==> src/rtl/guess_pkg.sv <==
// Shared types and constants for the Bulls-and-Cows guess entry datapath.
package guess_pkg;

  localparam int unsigned NUM_DIGITS = 4;

  typedef logic [3:0] digit_t;

  localparam digit_t KEY_DEL   = 4'hA;
  localparam digit_t KEY_ENTER = 4'hB;
  localparam digit_t KEY_CLR   = 4'hC;

  typedef enum logic [1:0] {
    S_ENTRY,
    S_FULL,
    S_SUBMIT
  } state_t;

endpackage

==> src/rtl/guess_entry_if.sv <==
// Key strobe input and guess valid/ready handshake towards the scorer.
interface guess_entry_if;
  import guess_pkg::*;

  logic   key_valid;
  digit_t key_code;
  logic   guess_valid;
  logic   guess_ready;
  digit_t Guess [NUM_DIGITS-1:0];

  modport master (
    output key_valid, key_code, guess_ready,
    input  guess_valid, Guess
  );

  modport slave (
    input  key_valid, key_code, guess_ready,
    output guess_valid, Guess
  );
endinterface

==> src/rtl/guess_entry_dup_check.sv <==
// Flags a candidate digit that already sits in one of the occupied guess slots.
module digit_dup_check
  import guess_pkg::*;
(
  input  digit_t     slots [NUM_DIGITS-1:0],
  input  logic [2:0] entry_count,
  input  digit_t     cand,
  output logic       dup
);

  // Slots fill from the top, so slot i is occupied once i + entry_count reaches NUM_DIGITS.
  always_comb begin
    dup = 1'b0;
    for (int unsigned i = 0; i < NUM_DIGITS; i++) begin
      if ((i + 32'(entry_count)) >= NUM_DIGITS && slots[2'(i)] == cand)
        dup = 1'b1;
    end
  end

endmodule

==> src/rtl/guess_entry.sv <==
// Keypad guess collector: edits a 4-digit guess, hands it to the scorer, counts attempts.
module guess_entry
  import guess_pkg::*;
#(
  parameter bit ALLOW_REPEAT = 1'b0
) (
  input  logic         clk,
  input  logic         rst_n,
  input  logic         game_restart,
  guess_entry_if.slave gif,
  output logic [2:0]   entry_count,
  output logic         key_reject,
  output logic [3:0]   attempt_count
);

  state_t     state;
  digit_t     slots [NUM_DIGITS-1:0];
  logic       guess_valid_q;
  logic       dup;
  logic       is_digit;
  logic       digit_ok;
  logic [1:0] wr_idx;
  logic [1:0] del_idx;

  digit_dup_check u_dup (
    .slots       (slots),
    .entry_count (entry_count),
    .cand        (gif.key_code),
    .dup         (dup)
  );

  // First digit lands in slot 3; the most recent digit is at slot 4-entry_count.
  assign wr_idx   = ~entry_count[1:0];
  assign del_idx  = 2'(3'd4 - entry_count);
  assign is_digit = (gif.key_code <= 4'd9);
  assign digit_ok = ALLOW_REPEAT || !dup;

  assign gif.guess_valid = guess_valid_q;
  for (genvar i = 0; i < NUM_DIGITS; i++) begin : g_guess
    assign gif.Guess[i] = slots[i];
  end

  always_ff @(posedge clk) begin
    if (!rst_n || game_restart) begin
      state         <= S_ENTRY;
      slots         <= '{default: '0};
      entry_count   <= '0;
      attempt_count <= '0;
      guess_valid_q <= 1'b0;
      key_reject    <= 1'b0;
    end else begin
      key_reject <= 1'b0;
      case (state)
        S_SUBMIT: begin
          if (guess_valid_q && gif.guess_ready) begin
            state         <= S_ENTRY;
            slots         <= '{default: '0};
            entry_count   <= '0;
            guess_valid_q <= 1'b0;
            if (attempt_count != 4'hF)
              attempt_count <= attempt_count + 4'd1;
          end
        end
        default: begin
          if (gif.key_valid) begin
            if (is_digit) begin
              if (state == S_FULL || !digit_ok) begin
                key_reject <= 1'b1;
              end else begin
                slots[wr_idx] <= gif.key_code;
                entry_count   <= entry_count + 3'd1;
                if (entry_count == 3'd3)
                  state <= S_FULL;
              end
            end else begin
              case (gif.key_code)
                KEY_ENTER: begin
                  if (state == S_FULL) begin
                    state         <= S_SUBMIT;
                    guess_valid_q <= 1'b1;
                  end else begin
                    key_reject <= 1'b1;
                  end
                end
                KEY_DEL: begin
                  if (entry_count != 3'd0) begin
                    slots[del_idx] <= '0;
                    entry_count    <= entry_count - 3'd1;
                    state          <= S_ENTRY;
                  end
                end
                KEY_CLR: begin
                  slots       <= '{default: '0};
                  entry_count <= '0;
                  state       <= S_ENTRY;
                end
                default: ;
              endcase
            end
          end
        end
      endcase
    end
  end

endmodule

==> src/flat_wrapper.sv <==
// flat-port wrapper written by rule: the top's interface ports become plain ports
module guess_entry_flat import guess_pkg::*;
#(
  parameter bit ALLOW_REPEAT = 1'b0
)
  (clk, rst_n, game_restart, entry_count, key_reject, attempt_count, gif_key_valid, gif_key_code, gif_guess_ready, gif_guess_valid, gif_Guess);
  guess_entry_if gif_i ();
  input  logic clk;
  input  logic rst_n;
  input  logic game_restart;
  output logic [2:0] entry_count;
  output logic key_reject;
  output logic [3:0] attempt_count;
  input wire logic [$bits(gif_i.key_valid)-1:0] gif_key_valid;
  input wire logic [$bits(gif_i.key_code)-1:0] gif_key_code;
  input wire logic [$bits(gif_i.guess_ready)-1:0] gif_guess_ready;
  output wire logic [$bits(gif_i.guess_valid)-1:0] gif_guess_valid;
  output wire logic [$bits(gif_i.Guess)-1:0] gif_Guess;
  assign gif_i.key_valid = gif_key_valid;
  assign gif_i.key_code = gif_key_code;
  assign gif_i.guess_ready = gif_guess_ready;
  assign gif_guess_valid = gif_i.guess_valid;
  assign gif_Guess = {>>{gif_i.Guess}};
  guess_entry #(.ALLOW_REPEAT(ALLOW_REPEAT)) u_core (.clk(clk), .rst_n(rst_n), .game_restart(game_restart), .gif(gif_i), .entry_count(entry_count), .key_reject(key_reject), .attempt_count(attempt_count));
endmodule
==> config.mk <==
export PLATFORM = ihp-sg13g2
export DESIGN_NAME = guess_entry_flat
export DESIGN_NICKNAME = d
export VERILOG_FILES = /design/src/rtl/guess_pkg.sv /design/src/rtl/guess_entry_if.sv /design/src/rtl/guess_entry_dup_check.sv /design/src/rtl/guess_entry.sv /design/src/flat_wrapper.sv
export SDC_FILE = /design/constraint.sdc
export NUM_CORES = 1
export LEC_CHECK = 0
export BUFFER_PORTS_ARGS = -buffer_cell sg13g2_buf_1
export CAP_MARGIN = 20
export CORE_UTILIZATION = 40
export CTS_CLUSTER_DIAMETER = 40
export DETAILED_ROUTE_END_ITERATION = 8
export PLACE_DENSITY_LB_ADDON = 0.3
export SLEW_MARGIN = 20
export SYNTH_ARGS = -nofsm -noshare
export SYNTH_HDL_FRONTEND = slang
export SYNTH_HIERARCHICAL = 1
export SYNTH_SLANG_ARGS = --single-unit
==> constraint.sdc <==
create_clock -name clk -period 2.9 [get_ports clk]
set_input_delay 0.29 -clock clk [delete_from_list [all_inputs] [get_ports clk]]
set_output_delay 0.29 -clock clk [all_outputs]
set_load 0.05 [all_outputs]
==> impl_results.md, run 1 <==
* Ratio of cells with drive above 1 in the final layout at 0.03103
* Max Clock Skew at 0.005236 ns
* Post-Synthesis Cell Area at 3241 sq um
* RePlAce Congestion at 0.5156
* Crit. End Element: flop
* CP top delay family: compound AO/OA/AOI/OAI gates
* Worst-Skew Late Latency at 0.20 ns
* Number of global-route vias before repair at 1819
* Commonest non-fill, non-tap cell in the layout: buf_1
* Post-CTS Setup Bufs at 0
* Antenna Nets Post-Route at 0
* Primary FF master, synth: dfrbpq_1
* HP Class: in -> reg
* Seq/Total Area, Yosys at 0.4082
* Max-fanout violation count at 0
* Total CTS buffers at 5
* Buffers on Ports at 33
* Routed WL per cell at 24.74 microns
* Crit Reg-Reg Startpoint: u_core/gif.Guess[5]$_SDFFE_PP0P_
* Post-Layout Inst Area at 3785 sq um
* Post-CTS Hold Fix Bufs at 0
* Post_cts resized at 0
* Static leakage at 0.2524 uW
* Post-DP Area at 3707 sq um
* Total congestion overflow at 0
* Delay of the slowest critical-path stage at 0.21 ns
* Layout fillers at 502
* Syn Area/Cell at 14.86 sq um
* Tapcells at 0
* Pre-CTS WS at 0.7710 ns
* Worst path bufs/invs at 3
* Critical path cell sequence: buf_1, buf_1, xor2_1, nor3_1, a22oi_1, a22oi_1, nor2_1, o21ai_1, a22oi_1, nand2_2, buf_1, nor4_1, a21o_1
* Largest net degree at the start of global routing at 9
* Yosys cell types at 32
* Peak VDD IR at 0.001211 V
* DRT Metal2 WL at 3609 microns
* Chip Height at 125.0 microns
* Clock buffer depth at 2
* Via Count at 1774
* CTS sink count at 27
* # rows at 23
* Worst Path Arrival at 2.03 ns
* Fmax at 514.7 MHz
* Finish-stage setup viols at 0
* Max-slew violation count at 0
* Syn. warnings at 5
* Post-Route Setup TNS at 0 ns
* Worst setup SP type: input port
* Starting Density at 0.4175
* WP data required at 2.98 ns
* Reg2reg path depth at 11
* N_diodes at 0
* Total Routed Length at 7174 microns
* Min Tclk post-route at 1.943 ns
* Reg-to-reg critical path endpoint: u_core/gif.Guess[6]$_SDFFE_PP0P_
* Max-cap viol count at 0
* Clock root cell: buf_4
* Power Density at 194.7 nW/um^2
* HPWL Detailed at 5636 microns
* # DRC at 0
* Worst path depth at 13
* Unrepaired setup endpoints after global routing: false
* Worst hold start: gif_key_valid
* Final Cycle Share at 0.6699
* First-pass GRT wire length at 11580 microns
* Initial antenna violation count at 0
* Critical path class: in -> reg
* Total Routing Usage GR at 0.06615
* Top sig layer: Metal5
* H-Tree Depth at 2
* Worst path slowest cell: a22oi_1
* Worst relative slew slack at 0.8841
* WL Metal4 at 301 microns
* Crit-path max FO at 8
* CORE AREA at 7762 sq um
* Reg2reg setup slack at 1.10 ns
* Final Net Count at 300
* DR WL Metal3 at 3260 microns
* CTS tree: built
* Worst Hold Depth at 2
* Area of the die at 15630 sq um
* I/O pins at 34
* DR pass1 iterations at 4
* Worst slew pin tran at 0.2905 ns
* Yosys reg bits at 27
* 1st-iter DRT viols at 181
* Hold Vio Cnt, Final at 0
* Reg clk slew, reported paths at 0.05 ns
* Seq. cell area at 1323 sq um
* Area grow syn2layout at 16.80%
* Total power at 737.0 uW
* Status: complete, no violations
* Die X at 125.0 microns
* Most frequent cells in the layout: 49 x buf_1, 27 x dfrbpq_1, 27 x tiehi
* Post-route setup slack at 0.9572 ns
* WHS Endpoint: u_core/key_reject$_SDFF_PP0_
* Routed vias/inst at 6.117
* Cells after Synth at 218
* Area of the multi-input gates at 1800 sq um
[per-stage QoR]
stage            util  instances  hold WS (ns)
2_1_floorplan       -        244        0.3172
3_3_place_gp   0.4776        284        0.3090
3_5_place_dp   0.4776        284        0.3114
4_1_cts        0.4876        290        0.2566
5_1_grt        0.4876        290        0.2577
6_report       0.4876        290        0.2601
[logic make-up after synthesis]
group,after synthesis,synth area share
muxes,4,0.02240
AOI/OAI and AO/OA,58,0.1808
buffers and inverters,15,0.03416
and+or+nand+nor,97,0.2805
other,1,0.002240
xor gates and xnor gates,16,0.07168
DFF,27,0.4082
[sequential cells by signal (all words and copies together) (netlist names)]
register                flops
u_core/state                2
u_core/key_reject           1
u_core/gif.guess_valid      1
u_core/entry_count          3
u_core/gif.Guess           16
u_core/attempt_count        4
[synthesized netlist by cell type (5+ instances only)]
master / count / area, sq um
buf_1: 5 / 36.29
a21oi_1: 19 / 172.4
xor2_1: 15 / 217.7
nor2_1: 13 / 94.35
a21o_1: 12 / 152.4
a22oi_1: 9 / 97.64
inv_1: 6 / 32.66
nand2_1: 18 / 130.6
nor2b_1: 5 / 45.36
nand3_1: 15 / 136.1
o21ai_1: 18 / 163.3
nor4_1: 10 / 108.9
and2_1: 12 / 108.9
dfrbpq_1: 27 / 1323
[routing by layer]
metal | global-route usage | vias up
Metal1 | - | 917
Metal4 | 0.001833 | 2
Metal5 | 0 | -
Metal2 | 0.1628 | 796
Metal3 | 0.1070 | 59
[worst max path at each step]
stage	startpoint	to	slack, ns
2_1_floorplan	u_core/gif.Guess[15]$_SDFFE_PP0P_	u_core/entry_count[2]$_SDFFE_PP0P_	1.29
3_5_place_dp	gif_key_code[1]	u_core/gif.Guess[6]$_SDFFE_PP0P_	0.77
4_1_cts	gif_key_code[1]	u_core/gif.Guess[6]$_SDFFE_PP0P_	0.97
6_report	gif_key_code[1]	u_core/gif.Guess[6]$_SDFFE_PP0P_	0.96
3_3_place_gp	gif_key_code[3]	u_core/gif.Guess[7]$_SDFFE_PP0P_	0.86
5_1_grt	gif_key_code[0]	u_core/gif.Guess[2]$_SDFFE_PP0P_	0.72
[report_power, final]
| group | internal [uW] | switching [uW] | total (uW) |
|---|---|---|---|
| Sequential | 506 | 2.91 | 508 |
| Clock | 64.9 | 80.0 | 145 |
| Combinational | 27.5 | 55.9 | 83.4 |
[area by class of cell]
| cell class | instances | share of cell area |
|---|---|---|
| multi-input cells | 175 | 0.4756 |
| clock buffers | 5 | 0.01918 |
| tie cells | 27 | 0.05177 |
| flip-flops and latches | 27 | 0.3495 |
| inverters | 6 | 0.008629 |
| clock inverters | 1 | 0.001438 |
| repair buffers | 49 | 0.09396 |
(Power assumes the default switching activity.)
==> run 2: changes to the inputs <==
clock period = 2 ns   (was 2.9 ns; I/O delays follow)
==> impl_results.md, run 2 (same netlist as run 1, synthesis figures left out) <==
* Worst setup SP type: input port (unchanged)
* CORE AREA at 7762 sq um (unchanged)
* Clock share of power at 0.197 (about the same)
* Reg2reg path depth at 10 (was 11)
* Largest net degree at the start of global routing at 9 (unchanged)
* Reg2reg setup slack at 0.25 ns (was 1.10 ns)
* Total Routed Length at 7061 microns (was 7174 microns)
* Reg power frac at 0.688 (was 0.690)
* Clock buffer depth at 2 (unchanged)
* Worst relative slew slack at 0.8881 (was 0.8841)
* Routed WL per cell at 23.94 microns (was 24.74 microns)
* Via Count at 1854 (was 1774)
* H-Tree Depth at 2 (unchanged)
* RePlAce Congestion at 0.4947 (was 0.5156)
* Most frequent cells in the layout: 53 x buf_1, 27 x dfrbpq_1, 27 x tiehi (was 49 x buf_1, 27 x dfrbpq_1, 27 x tiehi)
* Number of global-route vias before repair at 1818 (was 1819)
* Chip Height at 125.0 microns (unchanged)
* Crit-path max FO at 7 (was 8)
* Max-fanout violation count at 0 (unchanged)
* Total CTS buffers at 5 (unchanged)
* Post-CTS Hold Fix Bufs at 0 (unchanged)
* Reg-to-reg critical path endpoint: u_core/gif.Guess[0]$_SDFFE_PP0P_ (was u_core/gif.Guess[6]$_SDFFE_PP0P_)
* Final Net Count at 305 (was 300)
* Worst Hold Depth at 2 (unchanged)
* Clock root cell: buf_4 (unchanged)
* Crit Reg-Reg Startpoint: u_core/gif.Guess[15]$_SDFFE_PP0P_ (was u_core/gif.Guess[5]$_SDFFE_PP0P_)
* Worst Path Arrival at 1.85 ns (was 2.03 ns)
* Ratio of cells with drive above 1 in the final layout at 0.03390 (was 0.03103)
* Commonest non-fill, non-tap cell in the layout: buf_1 (unchanged)
* Net load switching power at 201.3 uW (was 138.8 uW)
* Total Routing Usage GR at 0.06497 (was 0.06615)
* Final Cycle Share at 0.8836
* WHS Endpoint: u_core/key_reject$_SDFF_PP0_ (unchanged)
* Starting Density at 0.4175 (unchanged)
* Post_cts resized at 0 (unchanged)
* Total congestion overflow at 0 (unchanged)
* Hold Slack at 0.1847 ns (was 0.2601 ns)
* Min Tclk post-route at 1.767 ns
* I/O pins at 34 (unchanged)
* Peak VDD IR at 0.002921 V (was 0.001211 V)
* Max Clock Skew at 0.009309 ns (was 0.005236 ns)
* Post-Route Setup TNS at 0 ns (unchanged)
* Reg clk slew, reported paths at 0.05 ns (about the same)
* Hold Vio Cnt, Final at 0 (unchanged)
* Routed vias/inst at 6.285 (was 6.117)
* Sw Ratio at 0.1880 (was 0.1883)
* Crit. End Element: flop (unchanged)
* # rows at 23 (unchanged)
* Critical path class: in -> reg (unchanged)
* HP Class: in -> reg (unchanged)
* Max-cap viol count at 0 (unchanged)
* # DRC at 0 (unchanged)
* Worst-Skew Late Latency at 0.20 ns (about the same)
* Antenna Nets Post-Route at 0 (unchanged)
* WP data required at 2.08 ns (was 2.98 ns)
* CTS tree: built (unchanged)
* Static leakage at 0.2528 uW (was 0.2524 uW)
* Area grow syn2layout at 18.14% (was 16.80%)
* Die X at 125.0 microns (unchanged)
* Power Density at 279.7 nW/um^2 (was 194.7 nW/um^2)
* Non-filler instance count after layout at 295 (was 290)
* Area of the die at 15630 sq um (unchanged)
* Status: complete, no violations (unchanged)
* Buffers on Ports at 33 (unchanged)
* Placed Cells at 289 (was 284)
* HPWL Detailed at 5698 microns (was 5636 microns)
* Fmax at 565.9 MHz
* Cell Int Power at 869.4 uW (was 597.9 uW)
* First-pass GRT wire length at 11400 microns (was 11580 microns)
* Worst hold start: gif_key_valid (unchanged)
* Initial antenna violation count at 0 (unchanged)
* Max-slew violation count at 0 (unchanged)
* Worst slew pin tran at 0.2806 ns (was 0.2905 ns)
* Unrepaired setup endpoints after global routing: false (unchanged)
* DR pass1 iterations at 4 (unchanged)
* Post-CTS Setup Bufs at 0 (unchanged)
* Max FFs per register at 16 (unchanged)
* N_diodes at 0 (unchanged)
* 1st-iter DRT viols at 184 (was 181)
* Finish-stage setup viols at 0 (unchanged)
* Combinational Power Share at 0.115 (was 0.113)
* CTS sink count at 27 (unchanged)
* Tapcells at 0 (unchanged)
==> run 2: changes by cell type in the layout (fill, tap and decap cells not counted) <==
| cell | change |
|---|---|
| buf_1 | +4 |
| buf_4 | +1 |
==> run 2: critical path, stage by stage <==
cell and delay (ns):
buf_1 0.17, buf_1 0.12, xor2_1 0.08, nor4_2 0.17
nand2_1 0.08, a22oi_1 0.14, nor2_1 0.06, o21ai_1 0.09
a22oi_1 0.17, and2_1 0.19, a21oi_1 0.21, a21o_1 0.16
==> run 2: per-stage QoR <==
step / cell area [sq um] / total power [uW] / utilization / setup slack, ns
after floorplan: 3429 / 830.4 / - / 0.3879
after global placement: 3750 / 868.0 / 0.4832 / 0.1245
after detailed placement: 3750 / 867.7 / 0.4832 / 0.05686
after CTS: 3828 / 1080 / 0.4932 / 0.2661
after global routing: 3828 / 1115 / 0.4932 / 0.06456
final: 3828 / 1071 / 0.4932 / 0.2328
==> run 2: metal layers <==
| layer | wire (microns) | part of all wire | track usage | up-vias |
|---|---|---|---|---|
| Metal3 | 3298 | 0.47 | 0.1066 | 72 |
| Metal1 | - | - | - | 927 |
| Metal2 | 3315 | 0.47 | 0.1595 | 851 |
| Metal5 | 60 | 0.0085 | 0 | - |
| Metal4 | 386 | 0.055 | 0.0003055 | 4 |
==> run 2: area by class of cell <==
| class | count | area [sq um] |
|---|---|---|
| inverter | 6 | 32.66 |
| fill | 485 | 3934 |
| clock inverter | 1 | 5.443 |
| sequential | 27 | 1323 |
| tie | 27 | 196.0 |
| timing repair buffer | 54 | 399.2 |
| multi-input combinational | 175 | 1800 |
| clock buffer | 5 | 72.58 |
==> run 2: power by group through the flow <==
stage / registers [uW] / clock network (uW) / logic (uW)
after detailed placement: 748 / 0 / 120
after global routing: 735 / 244 / 136
after CTS: 736 / 224 / 120
after floorplan: 753 / 0 / 77.1
after global placement: 748 / 0 / 120
final: 737 / 211 / 123
==> run 2: worst max path at each step <==
stage                                      startpoint                                  to  slack (ns)  depth (start not counted)
global route         u_core/gif.Guess[5]$_SDFFE_PP0P_  u_core/entry_count[2]$_SDFFE_PP0P_        0.06                         10
CTS                 u_core/gif.Guess[13]$_SDFFE_PP0P_    u_core/gif.Guess[0]$_SDFFE_PP0P_        0.27                         10
floorplan           u_core/gif.Guess[15]$_SDFFE_PP0P_  u_core/entry_count[2]$_SDFFE_PP0P_        0.39                         10
global placement                      gif_key_code[1]  u_core/entry_count[2]$_SDFFE_PP0P_        0.12                         12
detailed placement                    gif_key_code[1]    u_core/gif.Guess[0]$_SDFFE_PP0P_        0.06                         12
finish                                gif_key_code[1]    u_core/gif.Guess[0]$_SDFFE_PP0P_        0.23                         12
==> run 3: changes to the inputs <==
CELL_PAD_IN_SITES_DETAIL_PLACEMENT = 2   (was unset)
CELL_PAD_IN_SITES_GLOBAL_PLACEMENT = 2   (was unset)
CORE_UTILIZATION = 36   (was 40)
==> impl_results.md, run 3 (same netlist as run 1, synthesis figures left out) <==
* Reg2reg path depth at 10 (unchanged)
* Finish-stage setup viols at 0 (unchanged)
* Largest net degree at the start of global routing at 9 (unchanged)
* Area of the multi-input gates at 1800 sq um (unchanged)
* Seq. cell area at 1323 sq um (unchanged)
* # rows at 24 (was 23)
* Max-fanout violation count at 0 (unchanged)
* Min Tclk post-route at 1.790 ns (was 1.767 ns)
* Peak VDD IR at 0.002982 V (was 0.002921 V)
* Static leakage at 0.2964 uW (was 0.2528 uW)
* Critical Path End: u_core/gif.Guess[2]$_SDFFE_PP0P_ (was u_core/gif.Guess[0]$_SDFFE_PP0P_)
* Final Cycle Share at 0.8948 (was 0.8836)
* Crit-path max FO at 5 (was 7)
* Fmax at 558.8 MHz (was 565.9 MHz)
* Area grow syn2layout at 17.58% (was 18.14%)
* DRT Metal2 WL at 4546 microns (was 3315 microns)
* Post_cts resized at 0 (unchanged)
* Crit Reg-Reg Startpoint: u_core/gif.Guess[15]$_SDFFE_PP0P_ (unchanged)
* Status: complete, no violations (unchanged)
* Area of the die at 16870 sq um (was 15630 sq um)
* Commonest non-fill, non-tap cell in the layout: buf_1 (unchanged)
* WP data required at 2.08 ns (about the same)
* Post-CTS Hold Fix Bufs at 0 (unchanged)
* Buffers on Ports at 33 (unchanged)
* Util after Layout at 0.4442 (was 0.4932)
* Layout fillers at 617 (was 485)
* Most frequent cells in the layout: 50 x buf_1, 27 x dfrbpq_1, 27 x tiehi (was 53 x buf_1, 27 x dfrbpq_1, 27 x tiehi)
* Clock root cell: buf_4 (unchanged)
* First-pass GRT wire length at 13390 microns (was 11400 microns)
* Post-CTS Setup Bufs at 0 (unchanged)
* Critical path class: reg -> reg (was in -> reg)
* CORE AREA at 8578 sq um (was 7762 sq um)
* Clock buffer depth at 2 (unchanged)
* CTS sink count at 27 (unchanged)
* Reg2reg setup slack at 0.21 ns (was 0.25 ns)
* Ratio of cells with drive above 1 in the final layout at 0.03754 (was 0.03390)
* Worst Path Arrival at 1.87 ns (was 1.85 ns)
* Initial antenna violation count at 0 (unchanged)
* Worst-Skew Late Latency at 0.20 ns (about the same)
* Unrepaired setup endpoints after global routing: false (unchanged)
* Worst setup startpoint: u_core/gif.Guess[15]$_SDFFE_PP0P_ (was gif_key_code[1])
* Antenna Nets Post-Route at 0 (unchanged)
* Post-route setup slack at 0.2103 ns (was 0.2328 ns)
* Total Routed Length at 8494 microns (was 7061 microns)
* RePlAce Congestion at 0.4930 (was 0.4947)
* Via Count at 1787 (was 1854)
* Reg-to-reg critical path endpoint: u_core/gif.Guess[2]$_SDFFE_PP0P_ (was u_core/gif.Guess[0]$_SDFFE_PP0P_)
* Post-Route Setup TNS at 0 ns (unchanged)
* Worst relative slew slack at 0.8626 (was 0.8881)
* H-Tree Depth at 2 (unchanged)
* Worst slew pin tran at 0.3445 ns (was 0.2806 ns)
* Pre-CTS WS at 0.09550 ns (was 0.05686 ns)
* Max Clock Skew at 0.009231 ns (was 0.009309 ns)
* Number of global-route vias before repair at 1969 (was 1818)
* DR pass1 iterations at 4 (unchanged)
* HP Class: in -> reg (unchanged)
* Non-filler instance count after layout at 293 (was 295)
* Placed Cells at 287 (was 289)
* Tapcells at 0 (unchanged)
* Final Net Count at 303 (was 305)
* I/O pins at 34 (unchanged)
* Total Routing Usage GR at 0.07009 (was 0.06497)
* Routed vias/inst at 6.099 (was 6.285)
* Max-slew violation count at 0 (unchanged)
* Reg clk slew, reported paths at 0.06 ns (was 0.05 ns)
* Worst setup SP type: flop (was input port)
* Total congestion overflow at 0 (unchanged)
* Routed WL per cell at 28.99 microns (was 23.94 microns)
* Starting Density at 0.3777 (was 0.4175)
* Total CTS buffers at 5 (unchanged)
* N_diodes at 0 (unchanged)
* Crit. End Element: flop (unchanged)
* Chip Height at 129.9 microns (was 125.0 microns)
* 1st-iter DRT viols at 96 (was 184)
* DR WL Metal3 at 3823 microns (was 3298 microns)
* Hold Vio Cnt, Final at 0 (unchanged)
* CTS tree: built (unchanged)
* HPWL Detailed at 6864 microns (was 5698 microns)
* Max FFs per register at 16 (unchanged)
* WL Metal4 at 124 microns (was 386 microns)
* Power Density at 284.3 nW/um^2 (was 279.7 nW/um^2)
* # DRC at 0 (unchanged)
* Max-cap viol count at 0 (unchanged)
* Die X at 129.9 microns (was 125.0 microns)
[run 3: changes by cell type in the layout (fill, tap and decap cells not counted)]
cell,previous run,this run
buf_2,0,2
buf_1,53,50
buf_4,6,5
[run 3: metal layers]
| metal | track usage | vias up | part of all wire |
|---|---|---|---|
| Metal1 | - | 924 | - |
| Metal2 | 0.1759 | 844 | 0.54 |
| Metal3 | 0.1108 | 19 | 0.45 |
| Metal4 | 0.001927 | 0 | 0.015 |
| Metal5 | 0 | - | 0 |
[run 3: critical path, stage by stage, from the launching register on]
cell and delay (ns):
dfrbpq_1 0.22, xor2_1 0.12, nor4_2 0.20, nor2_1 0.08, a22oi_1 0.14, nor2_1 0.06
o21ai_1 0.09, a22oi_1 0.18, and2_1 0.19, a21oi_1 0.21, a21o_1 0.16
[run 3: worst min path at each step]
stage                     cells past startpoint                                   to                                 from  slack (ns)
final                                         2         u_core/key_reject$_SDFF_PP0_                        gif_key_valid        0.17
after global routing                          2         u_core/key_reject$_SDFF_PP0_                        gif_key_valid        0.16
after CTS                                     2         u_core/key_reject$_SDFF_PP0_                        gif_key_valid        0.16
after detailed placement                      2  u_core/gif.guess_valid$_SDFFE_PP0P_  u_core/gif.guess_valid$_SDFFE_PP0P_        0.31
after global placement                        2  u_core/gif.guess_valid$_SDFFE_PP0P_  u_core/gif.guess_valid$_SDFFE_PP0P_        0.31
after floorplan                               1         u_core/key_reject$_SDFF_PP0_                        gif_key_valid        0.29
[run 3: cell type report]
cell class / instances / share of cell area
clock buffers: 5 / 0.01905
tie cells: 27 / 0.05143
clock inverters: 1 / 0.001429
inverters: 6 / 0.008571
repair buffers: 52 / 0.1000
flip-flops and latches: 27 / 0.3471
multi-input cells: 175 / 0.4724
[run 3: per-stage QoR]
step	power [uW]	area (sq um)	hold slack [ns]
floorplan	830.4	3429	0.2938
detailed placement	870.9	3732	0.3097
global route	1127	3810	0.1609
CTS	1090	3810	0.1616
finish	1083	3810	0.1663
global placement	868.5	3732	0.3092
[run 3: report_power, final]
| part | switching (uW) | internal [uW] |
|---|---|---|
| Sequential | 4.01 | 732 |
| Clock | 126 | 94.4 |
| Combinational | 85.0 | 41.6 |
| Total | 215 | 868 |
